Note: the PDK is modified. The flow below ran on ASAP7 with modified .lib files, in which the cells' delays, pin capacitances and power were randomly rescaled. The results are therefore not those of the original ASAP7. The other PDK files (.lef, .gds, wire RC) are unchanged.

==> src/rtl/phase_sequencer.sv <==
// phase_sequencer: debounced exec start/stop, free-run / single-step / halt
// sequencing of the instruction phase counter with an instruction counter.
module phase_sequencer #(
   parameter int NUM_PHASES = 5,
   parameter int DEBOUNCE_CYCLES = 65536,
   parameter int CNT_WIDTH = 16
) (
   input  logic                 clock,
   input  logic                 reset,
   input  logic                 exec,
   input  logic                 step_mode,
   input  logic                 stall,
   input  logic                 halt_req,
   output logic [2:0]           phase,
   output logic                 running,
   output logic                 halted,
   output logic                 instr_done,
   output logic [CNT_WIDTH-1:0] instr_count
);
   localparam int DW = $clog2(DEBOUNCE_CYCLES);
   typedef enum logic [1:0] {IDLE, RUN, STEP, HALTED} state_t;
   state_t state, state_n;
   logic sync1, sync2, db, db_d, exec_pulse, stop_pending, stop_n, adv, bnd;
   logic [DW-1:0] db_cnt;
   always_ff @(posedge clock) begin
      if (reset) begin
         sync1        <= 1'b0;
         sync2        <= 1'b0;
         db           <= 1'b0;
         db_d         <= 1'b0;
         db_cnt       <= '0;
         exec_pulse   <= 1'b0;
         state        <= IDLE;
         stop_pending <= 1'b0;
         phase        <= 3'd0;
         instr_done   <= 1'b0;
         instr_count  <= '0;
      end else begin
         sync1        <= exec;
         sync2        <= sync1;
         db_d         <= db;
         exec_pulse   <= db & ~db_d;
         if (sync2 == db) db_cnt <= '0;
         else if (db_cnt == DW'(DEBOUNCE_CYCLES - 1)) begin
            db     <= sync2;
            db_cnt <= '0;
         end else db_cnt <= db_cnt + 1'b1;
         state        <= state_n;
         stop_pending <= stop_n;
         phase        <= bnd ? 3'd0 : phase + 3'(adv);
         instr_done   <= bnd;
         instr_count  <= instr_count + CNT_WIDTH'(bnd);
      end
   end
   // a boundary is an unstalled advance out of the last phase
   always_comb begin
      adv     = (state == RUN || state == STEP) && !stall;
      bnd     = adv && phase == 3'(NUM_PHASES - 1);
      state_n = state;
      stop_n  = stop_pending;
      case (state)
         IDLE: if (exec_pulse) state_n = step_mode ? STEP : RUN;
         RUN: begin
            stop_n = stop_pending | exec_pulse;
            if (bnd && (halt_req || stop_pending)) begin
               state_n = halt_req ? HALTED : IDLE;
               stop_n  = 1'b0;
            end
         end
         STEP: if (bnd) state_n = halt_req ? HALTED : IDLE;
         default: ;
      endcase
   end
   assign running = state == RUN || state == STEP;
   assign halted  = state == HALTED;
endmodule

==> config.mk <==
export PLATFORM = asap7
export DESIGN_NAME = phase_sequencer
export DESIGN_NICKNAME = d
export VERILOG_FILES = /design/src/rtl/phase_sequencer.sv
export SDC_FILE = /design/constraint.sdc
export NUM_CORES = 1
export LEC_CHECK = 0
export BC_NLDM_LIB_FILES = /design/modified/asap7sc7p5t_AO_RVT_FF_nldm_211120.lib /design/modified/asap7sc7p5t_INVBUF_RVT_FF_nldm_220122.lib /design/modified/asap7sc7p5t_OA_RVT_FF_nldm_211120.lib /design/modified/asap7sc7p5t_SIMPLE_RVT_FF_nldm_211120.lib /design/modified/asap7sc7p5t_SEQ_RVT_FF_nldm_220123.lib
export BUFFER_PORTS_ARGS = -buffer_cell BUFx4_ASAP7_75t_R
export CAP_MARGIN = 20
export CORE_MARGIN = 1.5
export CORE_UTILIZATION = 58
export CORNER = BC
export DETAILED_ROUTE_END_ITERATION = 10
export PLACE_DENSITY = 0.87
export SYNTH_ARGS = -nofsm -noshare
export SYNTH_HDL_FRONTEND = slang
export SYNTH_SLANG_ARGS = --single-unit
==> constraint.sdc <==
# times in ps, capacitances in fF
create_clock -name clock -period 600 [get_ports clock]
set_input_delay 60 -clock clock [delete_from_list [all_inputs] [get_ports clock]]
set_output_delay 60 -clock clock [all_outputs]
set_load 5 [all_outputs]
==> asap7_excerpts/config.mk <==
# From asap7/config.mk (excerpt)
# The design's config.mk overrides what is set with ?=.
export DONT_USE_CELLS          = *x1p*_ASAP7* *xp*_ASAP7*
export DONT_USE_CELLS          += SDF* ICG*
export MIN_ROUTING_LAYER       ?= M2
export MIN_CLK_ROUTING_LAYER   ?= M4
export MAX_ROUTING_LAYER       ?= M7
==> asap7_excerpts/tech.lef <==
# From asap7/lef/asap7_tech_1x_201209.lef (excerpt)
LAYER M2
  TYPE ROUTING ;
  DIRECTION HORIZONTAL ;
  WIDTH 0.018 ;
  PITCH 0.045 0.036 ;
END M2
LAYER M3
  TYPE ROUTING ;
  DIRECTION VERTICAL ;
  PITCH 0.036 ;
  WIDTH 0.018 ;
END M3
LAYER M4
  TYPE ROUTING ;
  DIRECTION HORIZONTAL ;
  PITCH 0.048 ;
  WIDTH 0.024 ;
END M4
LAYER M5
  TYPE ROUTING ;
  DIRECTION VERTICAL ;
  PITCH 0.048 ;
  WIDTH 0.024 ;
END M5
LAYER M6
  TYPE ROUTING ;
  DIRECTION HORIZONTAL ;
  PITCH 0.064 ;
  WIDTH 0.032 ;
END M6
LAYER M7
  TYPE ROUTING ;
  DIRECTION VERTICAL ;
  PITCH 0.064 ;
  WIDTH 0.032 ;
  TYPE ROUTING ;
  DIRECTION VERTICAL ;
END M7
# From asap7/lef/asap7sc7p5t_28_R_1x_220121a.lef (excerpt)
SITE asap7sc7p5t
  CLASS CORE ;
  SIZE 0.054 BY 0.270 ;
END asap7sc7p5t
==> asap7_excerpts/setRC.tcl <==
# From asap7/setRC.tcl (excerpt)
# Resistance in kohm and capacitance in fF, per um of wire. Final timing uses extracted values instead.
set_layer_rc -layer M2 -resistance 4.62311E-02 -capacitance 1.84542E-01
set_layer_rc -layer M3 -resistance 3.63251E-02 -capacitance 1.53955E-01
set_layer_rc -layer M4 -resistance 2.03083E-02 -capacitance 1.89434E-01
set_layer_rc -layer M5 -resistance 1.93005E-02 -capacitance 1.71593E-01
set_layer_rc -layer M6 -resistance 1.18619E-02 -capacitance 1.76146E-01
set_layer_rc -layer M7 -resistance 1.25311E-02 -capacitance 1.47030E-01
set_wire_rc -signal -resistance 3.23151E-02 -capacitance 1.73323E-01
set_wire_rc -clock -resistance 5.13971E-02 -capacitance 1.44549E-01
==> asap7_excerpts/modified/cells.lib <==
/* modified .lib (not the original values) */
/* Excerpt of the modified library that the flow read. It holds, for a selection of cell families,
   the type with the most instances after synthesis of the first run. It also covers part of the
   worst setup path after layout of the first run. Delay tables are given for some arcs of that
   path, cut to the rows and columns near its slews and loads. Of an arc's conditions, only those
   that set its delay on the path are kept. Further tables are examples, with their first few index
   points only. All files have the units and conditions of the first. Other cells, attributes and
   tables are omitted. */
/* /design/modified/asap7sc7p5t_AO_RVT_FF_nldm_211120.lib (modified) */
library (asap7sc7p5t_AO_RVT_FF_nldm_211120) {
  delay_model : table_lookup;
  capacitive_load_unit (1,ff);
  leakage_power_unit : "1pW";
  time_unit : "1ps";
  voltage_unit : "1V";
  nom_voltage : 0.77;
  lu_table_template (delay_template_7x7_x1) {
    variable_1 : input_net_transition;
    variable_2 : total_output_net_capacitance;
  }
  cell (AO21x1_ASAP7_75t_R) {
    area : 0.08748;
    leakage_power () {
      value : 122.202;
    }
    pin (Y) {
      direction : output;
      function : "(A1 * A2) + (B)";
      timing () {
        related_pin : "A1";
        timing_sense : positive_unate;
        timing_type : combinational;
        cell_rise (delay_template_7x7_x1) {
          index_1 ("5, 10, 20");
          index_2 ("0.72, 1.44, 2.88");
          values ( \
            "25.3493, 30.0257, 38.4019", \
            "27.1543, 31.8383, 40.2034", \
            "30.1427, 34.9125, 43.3665" \
          );
        }
      }
    }
    pin (A1) {
      direction : input;
      capacitance : 0.477406;
    }
    pin (A2) {
      direction : input;
      capacitance : 0.488313;
    }
    pin (B) {
      direction : input;
      capacitance : 0.488537;
    }
  }
}
/* /design/modified/asap7sc7p5t_INVBUF_RVT_FF_nldm_220122.lib (modified) */
library (asap7sc7p5t_INVBUF_RVT_FF_nldm_211120) {
  lu_table_template (delay_template_7x7_x1) {
    variable_1 : input_net_transition;
    variable_2 : total_output_net_capacitance;
  }
  cell (BUFx2_ASAP7_75t_R) {
    area : 0.0729;
    leakage_power () {
      value : 121.77;
    }
    pin (Y) {
      direction : output;
      function : "A";
      timing () {
        related_pin : "A";
        timing_sense : positive_unate;
        timing_type : combinational;
        cell_rise (delay_template_7x7_x1) {
          index_1 ("5, 10");
          index_2 ("1.44, 2.88, 5.76");
          values ( \
            "14.8863, 17.5691, 22.3264", \
            "16.675, 19.351, 24.1112" \
          );
        }
      }
    }
    pin (A) {
      direction : input;
      capacitance : 0.455863;
    }
  }
  cell (INVx1_ASAP7_75t_R) {
    area : 0.04374;
    leakage_power () {
      value : 39.4656;
    }
    pin (Y) {
      direction : output;
      function : "!A";
      timing () {
        related_pin : "A";
        timing_sense : negative_unate;
        timing_type : combinational;
        cell_rise (delay_template_7x7_x1) {
          index_1 ("5, 10");
          index_2 ("0.72, 1.44, 2.88");
          values ( \
            "5.61139, 7.74504, 11.9231", \
            "7.20825, 9.56193, 13.7211" \
          );
        }
      }
    }
    pin (A) {
      direction : input;
      capacitance : 0.622182;
    }
  }
}
/* /design/modified/asap7sc7p5t_OA_RVT_FF_nldm_211120.lib (modified) */
library (asap7sc7p5t_OA_RVT_FF_nldm_211120) {
  lu_table_template (delay_template_7x7_x1) {
    variable_1 : input_net_transition;
    variable_2 : total_output_net_capacitance;
  }
  cell (OAI21x1_ASAP7_75t_R) {
    area : 0.11664;
    leakage_power () {
      value : 76.9227;
    }
    pin (Y) {
      direction : output;
      function : "(!A1 * !A2) + (!B)";
      timing () {
        related_pin : "A1";
        timing_sense : negative_unate;
        timing_type : combinational;
        cell_rise (delay_template_7x7_x1) {
          index_1 ("5, 10, 20");
          index_2 ("0.72, 1.44");
          values ( \
            "11.9698, 14.9779", \
            "14.3333, 17.2942", \
            "18.2778, 21.94" \
          );
        }
      }
    }
    pin (A1) {
      direction : input;
      capacitance : 1.2516;
    }
    pin (A2) {
      direction : input;
      capacitance : 1.08971;
    }
    pin (B) {
      direction : input;
      capacitance : 1.39268;
    }
  }
}
/* /design/modified/asap7sc7p5t_SIMPLE_RVT_FF_nldm_211120.lib (modified) */
library (asap7sc7p5t_SIMPLE_RVT_FF_nldm_250407) {
  lu_table_template (delay_template_7x7) {
    variable_1 : input_net_transition;
    variable_2 : total_output_net_capacitance;
  }
  power_lut_template (power_template_7x7) {
    variable_1 : input_transition_time;
    variable_2 : total_output_net_capacitance;
  }
  cell (AND2x2_ASAP7_75t_R) {
    area : 0.08748;
    pin (Y) {
      direction : output;
      function : "(A * B)";
      timing () {
        related_pin : "B";
        timing_sense : positive_unate;
        timing_type : combinational;
        cell_rise (delay_template_7x7) {
          index_1 ("10, 20, 40");
          index_2 ("1.44, 2.88, 5.76");
          values ( \
            "20.4895, 23.6901, 29.2344", \
            "23.9027, 27.1017, 32.6723", \
            "28.416, 31.6796, 37.3149" \
          );
        }
      }
    }
    pin (A) {
      direction : input;
      capacitance : 0.441111;
    }
    pin (B) {
      direction : input;
      capacitance : 0.450069;
    }
  }
  cell (AND3x1_ASAP7_75t_R) {
    area : 0.08748;
    cell_leakage_power : 51.5858;
    leakage_power () {
      value : 51.5858;
    }
    pin (Y) {
      direction : output;
      function : "(A * B * C)";
      internal_power () {
        related_pin : "C";
        rise_power (power_template_7x7) {
          index_1 ("5, 10");
          index_2 ("0.72, 1.44");
          values ( \
            "0.365746, 0.375679", \
            "0.354961, 0.364787" \
          );
        }
      }
    }
    pin (A) {
      direction : input;
      capacitance : 0.509591;
    }
    pin (B) {
      direction : input;
      capacitance : 0.477709;
    }
    pin (C) {
      direction : input;
      capacitance : 0.503425;
    }
  }
  cell (NAND2x1_ASAP7_75t_R) {
    area : 0.08748;
    cell_leakage_power : 62.7996;
    leakage_power () {
      value : 62.7996;
    }
    pin (Y) {
      direction : output;
      function : "(!A) + (!B)";
      timing () {
        related_pin : "A";
        timing_sense : negative_unate;
        timing_type : combinational;
        cell_rise (delay_template_7x7) {
          index_1 ("5, 10");
          index_2 ("0.72, 1.44");
          values ( \
            "10.2365, 12.8795", \
            "12.4001, 15.0588" \
          );
        }
      }
      internal_power () {
        related_pin : "B";
        rise_power (power_template_7x7) {
          index_1 ("5, 10");
          index_2 ("0.72, 1.44, 2.88");
          values ( \
            "0.365179, 0.399258, 0.430441", \
            "0.333065, 0.362632, 0.397024" \
          );
        }
      }
    }
    pin (A) {
      direction : input;
      capacitance : 0.755286;
    }
    pin (B) {
      direction : input;
      capacitance : 0.756385;
    }
  }
  cell (NOR2x1_ASAP7_75t_R) {
    area : 0.08748;
    cell_leakage_power : 64.2221;
    leakage_power () {
      value : 64.2221;
    }
    pin (Y) {
      direction : output;
      function : "(!A * !B)";
      timing () {
        related_pin : "A";
        timing_sense : negative_unate;
        timing_type : combinational;
        cell_rise (delay_template_7x7) {
          index_1 ("5, 10");
          index_2 ("0.72, 1.44, 2.88");
          values ( \
            "8.78647, 11.2328, 16.0174", \
            "10.3647, 12.8891, 17.6977" \
          );
        }
      }
    }
    pin (A) {
      direction : input;
      capacitance : 0.740819;
    }
    pin (B) {
      direction : input;
      capacitance : 0.750849;
    }
  }
  cell (OR3x1_ASAP7_75t_R) {
    area : 0.08748;
    cell_leakage_power : 63.3418;
    leakage_power () {
      value : 63.3418;
    }
    pin (Y) {
      direction : output;
      function : "(A) + (B) + (C)";
    }
    pin (A) {
      direction : input;
      capacitance : 0.496808;
    }
    pin (B) {
      direction : input;
      capacitance : 0.466022;
    }
    pin (C) {
      direction : input;
      capacitance : 0.491164;
    }
  }
  cell (OR4x2_ASAP7_75t_R) {
    area : 0.11664;
    pin (Y) {
      direction : output;
      function : "(A) + (B) + (C) + (D)";
      timing () {
        related_pin : "C";
        timing_sense : positive_unate;
        timing_type : combinational;
        cell_fall (delay_template_7x7) {
          index_1 ("40, 80, 160");
          index_2 ("5.76, 11.52");
          values ( \
            "57.1047, 67.8419", \
            "64.1585, 75.1278", \
            "76.1179, 87.3542" \
          );
        }
      }
    }
    pin (A) {
      direction : input;
      capacitance : 0.499284;
    }
    pin (B) {
      direction : input;
      capacitance : 0.466617;
    }
    pin (C) {
      direction : input;
      capacitance : 0.464879;
    }
    pin (D) {
      direction : input;
      capacitance : 0.478583;
    }
  }
  cell (OR5x1_ASAP7_75t_R) {
    area : 0.11664;
    pin (Y) {
      direction : output;
      function : "(A) + (B) + (C) + (D) + (E)";
      timing () {
        related_pin : "C";
        timing_sense : positive_unate;
        timing_type : combinational;
        cell_fall (delay_template_7x7) {
          index_1 ("20, 40, 80, 160");
          index_2 ("1.44, 2.88, 5.76");
          values ( \
            "44.562, 50.9986, 61.6194", \
            "48.713, 55.1957, 65.8606", \
            "54.9706, 61.6786, 72.6235", \
            "65.4917, 72.4282, 83.5966" \
          );
        }
      }
    }
    pin (A) {
      direction : input;
      capacitance : 0.431178;
    }
    pin (B) {
      direction : input;
      capacitance : 0.397083;
    }
    pin (C) {
      direction : input;
      capacitance : 0.39556;
    }
    pin (D) {
      direction : input;
      capacitance : 0.395869;
    }
    pin (E) {
      direction : input;
      capacitance : 0.426853;
    }
  }
  cell (XNOR2x1_ASAP7_75t_R) {
    area : 0.17496;
    pin (Y) {
      direction : output;
      function : "(A * B) + (!A * !B)";
      timing () {
        related_pin : "B";
        timing_sense : positive_unate;
        timing_type : combinational;
        when : "A";
        cell_fall (delay_template_7x7) {
          index_1 ("40, 80, 160");
          index_2 ("2.88, 5.76, 11.52");
          values ( \
            "48.2986, 59.1664, 80.2029", \
            "59.2824, 70.1386, 91.215", \
            "74.8006, 85.8112, 106.766" \
          );
        }
      }
    }
    pin (A) {
      direction : input;
      capacitance : 1.47947;
    }
    pin (B) {
      direction : input;
      capacitance : 1.49533;
    }
  }
  cell (XNOR2x2_ASAP7_75t_R) {
    area : 0.16038;
    cell_leakage_power : 211.48;
    leakage_power () {
      value : 211.48;
    }
    pin (Y) {
      direction : output;
      function : "(A * B) + (!A * !B)";
      timing () {
        related_pin : "B";
        timing_sense : non_unate;
        timing_type : combinational;
        cell_rise (delay_template_7x7) {
          index_1 ("20, 40");
          index_2 ("1.44, 2.88, 5.76");
          values ( \
            "44.132, 48.2311, 55.5978", \
            "50.651, 54.7543, 62.1248" \
          );
        }
      }
    }
    pin (A) {
      direction : input;
      capacitance : 0.952371;
    }
    pin (B) {
      direction : input;
      capacitance : 0.892619;
    }
  }
}
/* /design/modified/asap7sc7p5t_SEQ_RVT_FF_nldm_220123.lib (modified) */
library (asap7sc7p5t_SEQ_RVT_FF_nldm_220123) {
  lu_table_template (delay_template_7x7) {
    variable_1 : input_net_transition;
    variable_2 : total_output_net_capacitance;
  }
  power_lut_template (passive_power_template_7x1) {
    variable_1 : input_transition_time;
  }
  cell (DFFHQNx1_ASAP7_75t_R) {
    area : 0.2916;
    leakage_power () {
      value : 117.544;
    }
    pin (QN) {
      direction : output;
      function : "IQN";
      timing () {
        related_pin : "CLK";
        timing_sense : non_unate;
        timing_type : rising_edge;
        cell_fall (delay_template_7x7) {
          index_1 ("20, 40");
          index_2 ("2.88, 5.76, 11.52");
          values ( \
            "92.9839, 110.974, 141.004", \
            "100.941, 118.931, 148.94" \
          );
        }
      }
    }
    pin (CLK) {
      direction : input;
      capacitance : 0.349747;
      internal_power () {
        when : "(!D * !QN)";
        fall_power (passive_power_template_7x1) {
          index_1 ("5, 10");
          values ( \
            "1.1533, 1.14399" \
          );
        }
      }
    }
    pin (D) {
      direction : input;
      capacitance : 0.416305;
    }
    ff (IQN,IQNN) {
      clocked_on : "CLK";
      next_state : "!D";
    }
  }
}
# results with the modified .lib
Use of the excerpt's cells after synthesis of the first run.
Instances and area: DFFHQNx1 (number 44, area 12.830 µm²); INVx1 (number 28, area 1.225 µm²); AND3x1 (number 18, area 1.575 µm²); AND2x2 (number 15, area 1.312 µm²); NAND2x1 (number 15, area 1.312 µm²); OR3x1 (number 13, area 1.137 µm²); OAI21x1 (number 11, area 1.283 µm²); OR5x1 (number 11, area 1.283 µm²); BUFx2 (number 8, area 0.583 µm²); XNOR2x2 (number 7, area 1.123 µm²); NOR2x1 (number 7, area 0.612 µm²); XNOR2x1 (number 4, area 0.700 µm²); AO21x1 (number 4, area 0.350 µm²); OR4x2 (number 2, area 0.233 µm²); types not in the excerpt (13) (number 33, area 4.010 µm²); all cells (number 220, area 29.568 µm²).

Cell delays on the worst setup path of the routed design of the first run. Extracted parasitics: loads include the wires, and delays are computed at the effective capacitance, not at the whole load.

Path kind: reg-to-reg. Clock arrival at the launching flip-flop: 41.3 ps.

Arcs: DFFHQNx1 (pins CLK->QN, transitions rise->fall, wire delay to the input 0.0 ps, input slew 26.0 ps, fanout 7, load 5.89 fF, cell delay 113.7 ps, output arrival 155.0 ps); XNOR2x1 (pins B->Y, transitions fall->fall, wire delay to the input 0.5 ps, input slew 80.8 ps, fanout 5, load 3.08 fF, cell delay 60.1 ps, output arrival 215.6 ps); OR4x2 (pins C->Y, transitions fall->fall, wire delay to the input 0.3 ps, input slew 52.5 ps, fanout 15, load 10.86 fF, cell delay 67.9 ps, output arrival 283.9 ps); OR5x1 (pins C->Y, transitions fall->fall, wire delay to the input 2.2 ps, input slew 49.4 ps, fanout 2, load 1.49 fF, cell delay 50.3 ps, output arrival 336.4 ps); XNOR2x2 (pins B->Y, transitions fall->rise, wire delay to the input 0.2 ps, input slew 21.1 ps, fanout 1, load 0.59 fF, cell delay 42.1 ps, output arrival 378.7 ps); AND2x2 (pins B->Y, transitions rise->rise, wire delay to the input 0.1 ps, input slew 11.7 ps, fanout 1, load 0.54 fF, cell delay 19.1 ps, output arrival 397.8 ps).

Arrival time: 397.8 ps. Data required time: 628.6 ps. Slack: 230.7 ps.

# results with the modified .lib
==> results of run 1 <==
==> registers in the layout (all words and copies together) (netlist names) <==
register      flops
db_cnt           16
instr_count      16
phase             3
state             2
db                1
db_d              1
exec_pulse        1
instr_done        1
stop_pending      1
sync1             1
sync2             1
==> final timing paths <==
check             startpoint              end  cells after the start
setup reg to reg    state[1]  instr_count[15]                      5
hold reg to reg        sync1            sync2                      1
setup / recovery    state[1]  instr_count[15]                      5
hold / removal         reset            sync2                      2
==> per-stage QoR <==
stage,instances,setup WS (ps)
2_1_floorplan,220,270
6_report,296,231
5_1_grt,296,222
3_5_place_dp,288,226
3_3_place_gp,288,230
4_1_cts,296,233
==> critical path: cells and delay by family, from the launching register on <==
kind / cells / cell delay (ps)
flops: 1 / 114
simple gates: 3 / 137
xor+xnor: 2 / 102
==> cell families (layout without fill, tap and decap cells) <==
family                 after synthesis  count (layout)  share of synthesized area
buffers and inverters               39              63                     0.0740
XOR/XNOR                            16              16                     0.0888
AO/OA/AOI/OAI                       25              25                     0.0962
AND/OR/NAND/NOR                     96              96                      0.307
flip-flops                          44              44                      0.434
==> power by group through the flow <==
stage	combinational (mW)	clock, mW	sequential [mW]
after floorplan	0.00325	0	0.181
after global placement	0.00481	0	0.181
after detailed placement	0.00481	0	0.181
after CTS	0.00483	0.0765	0.174
after global routing	0.00501	0.0791	0.174
final	0.00481	0.0759	0.174
==> cell usage in the layout (no fill, tap or decap) <==
cell type	synthesis	layout
DFFHQNx1	44	44
INVx1	28	28
BUFx4	0	27
AND3x1	18	18
AND2x2	15	15
NAND2x1	15	15
OR3x1	13	13
OR5x1	11	11
OAI21x1	11	11
NOR2x1	7	7
XNOR2x2	7	7
XOR2x2	5	5
OR4x1	5	5
OA21x2	5	5
BUFx2	8	5
XNOR2x1	4	4
OR2x2	4	4
AO21x1	4	4
OR4x2	2	2
AOI211x1	2	2
OA211x2	2	2
OR3x4	2	2
AND2x4	2	2
BUFx6f	2	2
AND3x2	1	1
AO32x1	1	1
AND4x1	1	1
BUFx8	0	1
==> layout make-up <==
| cell class | count | area (µm²) | area share |
|---|---|---|---|
| multi-input cells | 137 | 14.6 | 0.432 |
| flip-flops and latches | 44 | 12.8 | 0.381 |
| repair buffers | 27 | 2.76 | 0.0817 |
| well taps | 52 | 1.52 | 0.0450 |
| inverters | 28 | 1.22 | 0.0363 |
| clock buffers | 8 | 0.831 | 0.0247 |
==> layer usage <==
layer,up-vias,GRT usage,share of wire
M7,-,0,0
M6,0,0,0
M5,0,0.0155,0.024
M4,16,0.0302,0.10
M3,109,0.0964,0.46
M2,962,0.125,0.41
M1,773,-,-
==> metrics.yaml, run 1 <==
sta:
  post-route-period-util: 0.615
  post-route-min-period_ps: 369
  hold_viol: 0
  hold_slack_ps: 22.8
  finalSetupViolations: 0
  clock_skew_ps: 3.09
  setup_tns_ps: 0
  worst_slew_pin_slew_ps: 102
  slew_violations: 0
  fmax_ghz: 2.71
  rsz0062_at_grt: "no"
  slew_headroom: 0.681
synthesis:
  ys_types: 27
  synthCells: 220
  ys_seq_area_frac: 0.434
  ys_top_cells_by_count: "DFFHQNx1, INVx1, AND3x1"
  ys_top_cells_by_area: "DFFHQNx1, AND3x1, AND2x2, NAND2x1, OAI21x1"
  synth_nets: 226
  synth.ff_latch_count: 44
  ys_warn_count: 1
  synth_ff_type: "DFFHQNx1"
  yosysMostFrequentCell: "DFFHQNx1"
  syn_avg_cell_area_um2: 0.134
  async_flop_share: 0
  synth.top_cell.area_share: 0.434
  synth_area_leader_cell: "DFFHQNx1"
  syn_area_um2: 29.6
clocking:
  clkTransAtPathRegs_ps: 26
  cts_tree: "built"
  cts_resized: 0
  h-tree-depth: 2
  cts_setup_buffers: 0
  cts_buffers: 5
  cts_sinks: 44
  cts-root-buf: "BUFx2"
  clk_latency_ps: 42
  cts_buffer_depth: 2
  postCtsHoldBufs: 0
worst_setup_path:
  crit_required_ps: 629
  r2r_slack_ps: 231
  worstSetupPathType: "register to register"
  crit_chain: "XNOR2x1 -> OR4x2 -> OR5x1 -> XNOR2x2 -> AND2x2"
  end_kind: "register"
  cpPeakStageDelay_ps: 114
  worstPathMaxFanout: 15
  critPathLaunchType: "register"
  arrival_ps: 398
  slowest_stage: "DFFHQNx1"
pwr:
  power_frac_comb: 0.019
  pwr_density_cell_nw_per_um2: 7550
  switching_share: 0.114
  power_leakage_nw: 21.2
  clock_power_share: 0.298
  p_sw_mw: 0.0291
  intPower_mw: 0.225
  ir_worst_vdd_mv: 1.77
  power_mw: 0.255
  seq_power_share: 0.683
global_route:
  grt.total_usage: 0.0544
  grt_overflow: 0
  grt_max_degree: 23
  grt_pass1_wl_um: 734
  grt_pass1_vias: 1708
finish:
  diodes: 0
  drive_gt1_frac: 0.328
  nFillCells: 246
  final_area_um2: 33.7
  area_growth_pct: 14.0
  nets: 249
  fin_util: 0.674
placement:
  hpwl_um: 314
  place.gp.congestion: 0.522
  portBuffers: 27
  placed_cell_area_um2: 32.9
floorplan:
  initial_core_util: 0.591
  die_h_um: 10.1
  dieArea_um2: 103
  die_w_um: 10.1
  coreArea_um2: 50.0
  io_pins: 28
  fp-row-count: 26
route:
  wl_m2_um: 171
  post_drt_wl_per_cell_um: 1.42
  m3_length_um: 193
  vias: 1860
  viasPerCell: 6.28
  m4_length_um: 44
  first_iter_violations: 27
  ant_nets: 0
  wl_um: 420
  drc: 0
  drt_pass1_iterations: 4
status:
  status: "complete, no violations"
min_path:
  min_path_type: "input port to register"
run:
  maxCapViolCount: 0
No activity file was read; power rests on OpenSTA's default activity.
==> inputs of run 2 (changes only) <==
- CORE_UTILIZATION: 58 -> 52
- PLACE_DENSITY: 0.87 -> 0.83
- clock period: 600 -> 320 ps (I/O delays scaled with it)
# results with the modified .lib
==> run 2 against run 1 <==
  * Die area increased by 8.0%
  * Fmax rose by 20%
  * Flip-flop and latch count unchanged
  * Clock-buffer cell count down 3
  * Critical endpoint is now instr_count[2]
  * Final cell count up 9.8%
  * Combinational power increased by 120%
==> metrics.yaml, run 2 (same netlist as run 1, synthesis figures left out) <==
route:
  m4_length_um: 38
  drc: 0
  drt_pass1_iterations: 2
  post_drt_wl_per_cell_um: 1.45
  wl_um: 472
  wl_m2_um: 189
  vias: 1968
  first_iter_violations: 49
  ant_nets: 0
  highest_layer: "M5"
  m3_length_um: 227
  viasPerCell: 6.06
sta:
  worst_slew_pin_slew_ps: 62.2
  finalSetupViolations: 0
  clock_skew_ps: 4.40
  hold_viol: 0
  slew_headroom: 0.806
  post-route-period-util: 0.961
  fmax_ghz: 3.25
  layout_setup_ws_ps: 12.4
  slew_violations: 0
  rsz0062_at_grt: "no"
  post-route-min-period_ps: 308
pwr:
  ir_worst_vdd_mv: 2.93
  intPower_mw: 0.371
  power_leakage_nw: 26.2
  clock_power_share: 0.214
  seq_power_share: 0.760
  power_frac_comb: 0.025
  power_mw: 0.429
  pwr_density_cell_nw_per_um2: 12000
  p_sw_mw: 0.0575
  switching_share: 0.134
worst_setup_path:
  worstPathMaxFanout: 10
  crit_chain: "XNOR2x1 -> OR4x2 -> OR3x4 -> XNOR2x2 -> AND2x2"
  arrival_ps: 338
  crit_required_ps: 350
  end_kind: "register"
  cpPeakStageDelay_ps: 88
  worstSetupPathType: "register to register"
  slowest_stage: "DFFHQNx1"
  critPathLaunchType: "register"
global_route:
  grt.total_usage: 0.0555
  grt_pass1_vias: 1925
  grt_max_degree: 22
  grt_pass1_wl_um: 819
  grt_overflow: 0
placement:
  dp_slack_ps: 5.21
  dpl.cell_count: 315
  place.gp.congestion: 0.539
  hpwl_um: 359
  portBuffers: 27
finish:
  nets: 276
  fin_util: 0.654
  final_common_cell: "DFFHQNx1"
  diodes: 0
  drive_gt1_frac: 0.395
  reg_top3: "db_cnt: 16 flops, instr_count: 16 flops, phase: 3 flops"
  layout_common_cells: "DFFHQNx1, INVx1, BUFx4"
  area_growth_pct: 21.1
  instances_no_fill: 325
floorplan:
  coreArea_um2: 54.7
  dieArea_um2: 111
  die_w_um: 10.5
  io_pins: 28
  fp-row-count: 27
  die_h_um: 10.5
  initial_core_util: 0.540
clocking:
  clkTransAtPathRegs_ps: 25
  cts_sinks: 44
  cts_buffer_depth: 2
  cts_buffers: 5
  clk_latency_ps: 43
  cts_setup_buffers: 0
  h-tree-depth: 2
  cts-root-buf: "BUFx2"
  cts_tree: "built"
run:
  maxCapViolCount: 0
min_path:
  min_path_type: "input port to register"
status:
  status: "complete, no violations"
-- run 2: cell count changes in the layout (fill, tap and decap cells not counted), sizes merged --
cell  delta
BUF     +24
INV      +3
-- run 2: layout make-up --
type	count	area [µm²]
fill	290	18.9
multi-input combinational	137	14.6
sequential	44	12.8
timing repair buffer	54	5.09
tap	54	1.57
inverter	28	1.22
clock buffer	5	0.365
clock inverter	3	0.175
-- run 2: per-layer routing --
layer,global-route usage,vias to the layer above
M7,0,-
M6,0,0
M5,0.0199,0
M4,0.0254,24
M3,0.110,80
M2,0.115,1037
M1,-,827
-- run 2: power groups by stage --
stage          Sequential, mW  Clock, mW  Combinational (mW)
3_3_place_gp            0.339          0              0.0100
6_report                0.326     0.0920              0.0108
4_1_cts                 0.326     0.0923              0.0108
3_5_place_dp            0.339          0              0.0100
2_1_floorplan           0.339          0             0.00607
5_1_grt                 0.326     0.0990              0.0111
-- run 2: worst max-delay path: cells and delay by family, from the launching register on --
kind          cells  cell delay [ps]
xor+xnor          2               82
simple gates      3              124
flops             1               88
-- run 2: worst paths after layout --
path / cells after the start / end / from / slack, ps
hold / removal: 3 / sync2 / reset / 8
setup reg to reg: 5 / instr_count[2] / state[1] / 12
setup / recovery: 5 / instr_count[2] / state[1] / 12
hold reg to reg: 1 / exec_pulse / db_d / 62
-- run 2: per-stage QoR --
stage	area (µm²)	TNS, ps	hold WS, ps
detailed placement	35.1	0	45.5
global placement	35.1	0	45.7
floorplan	29.6	-34.1	28.0
CTS	35.8	0	6.96
global route	35.8	0	5.68
finish	35.8	0	8.03
-- run 2: timing repair --
item,CTS,global route
hold endpoints to repair,4,0
gates resized for setup,0,0
hold buffers,2,0
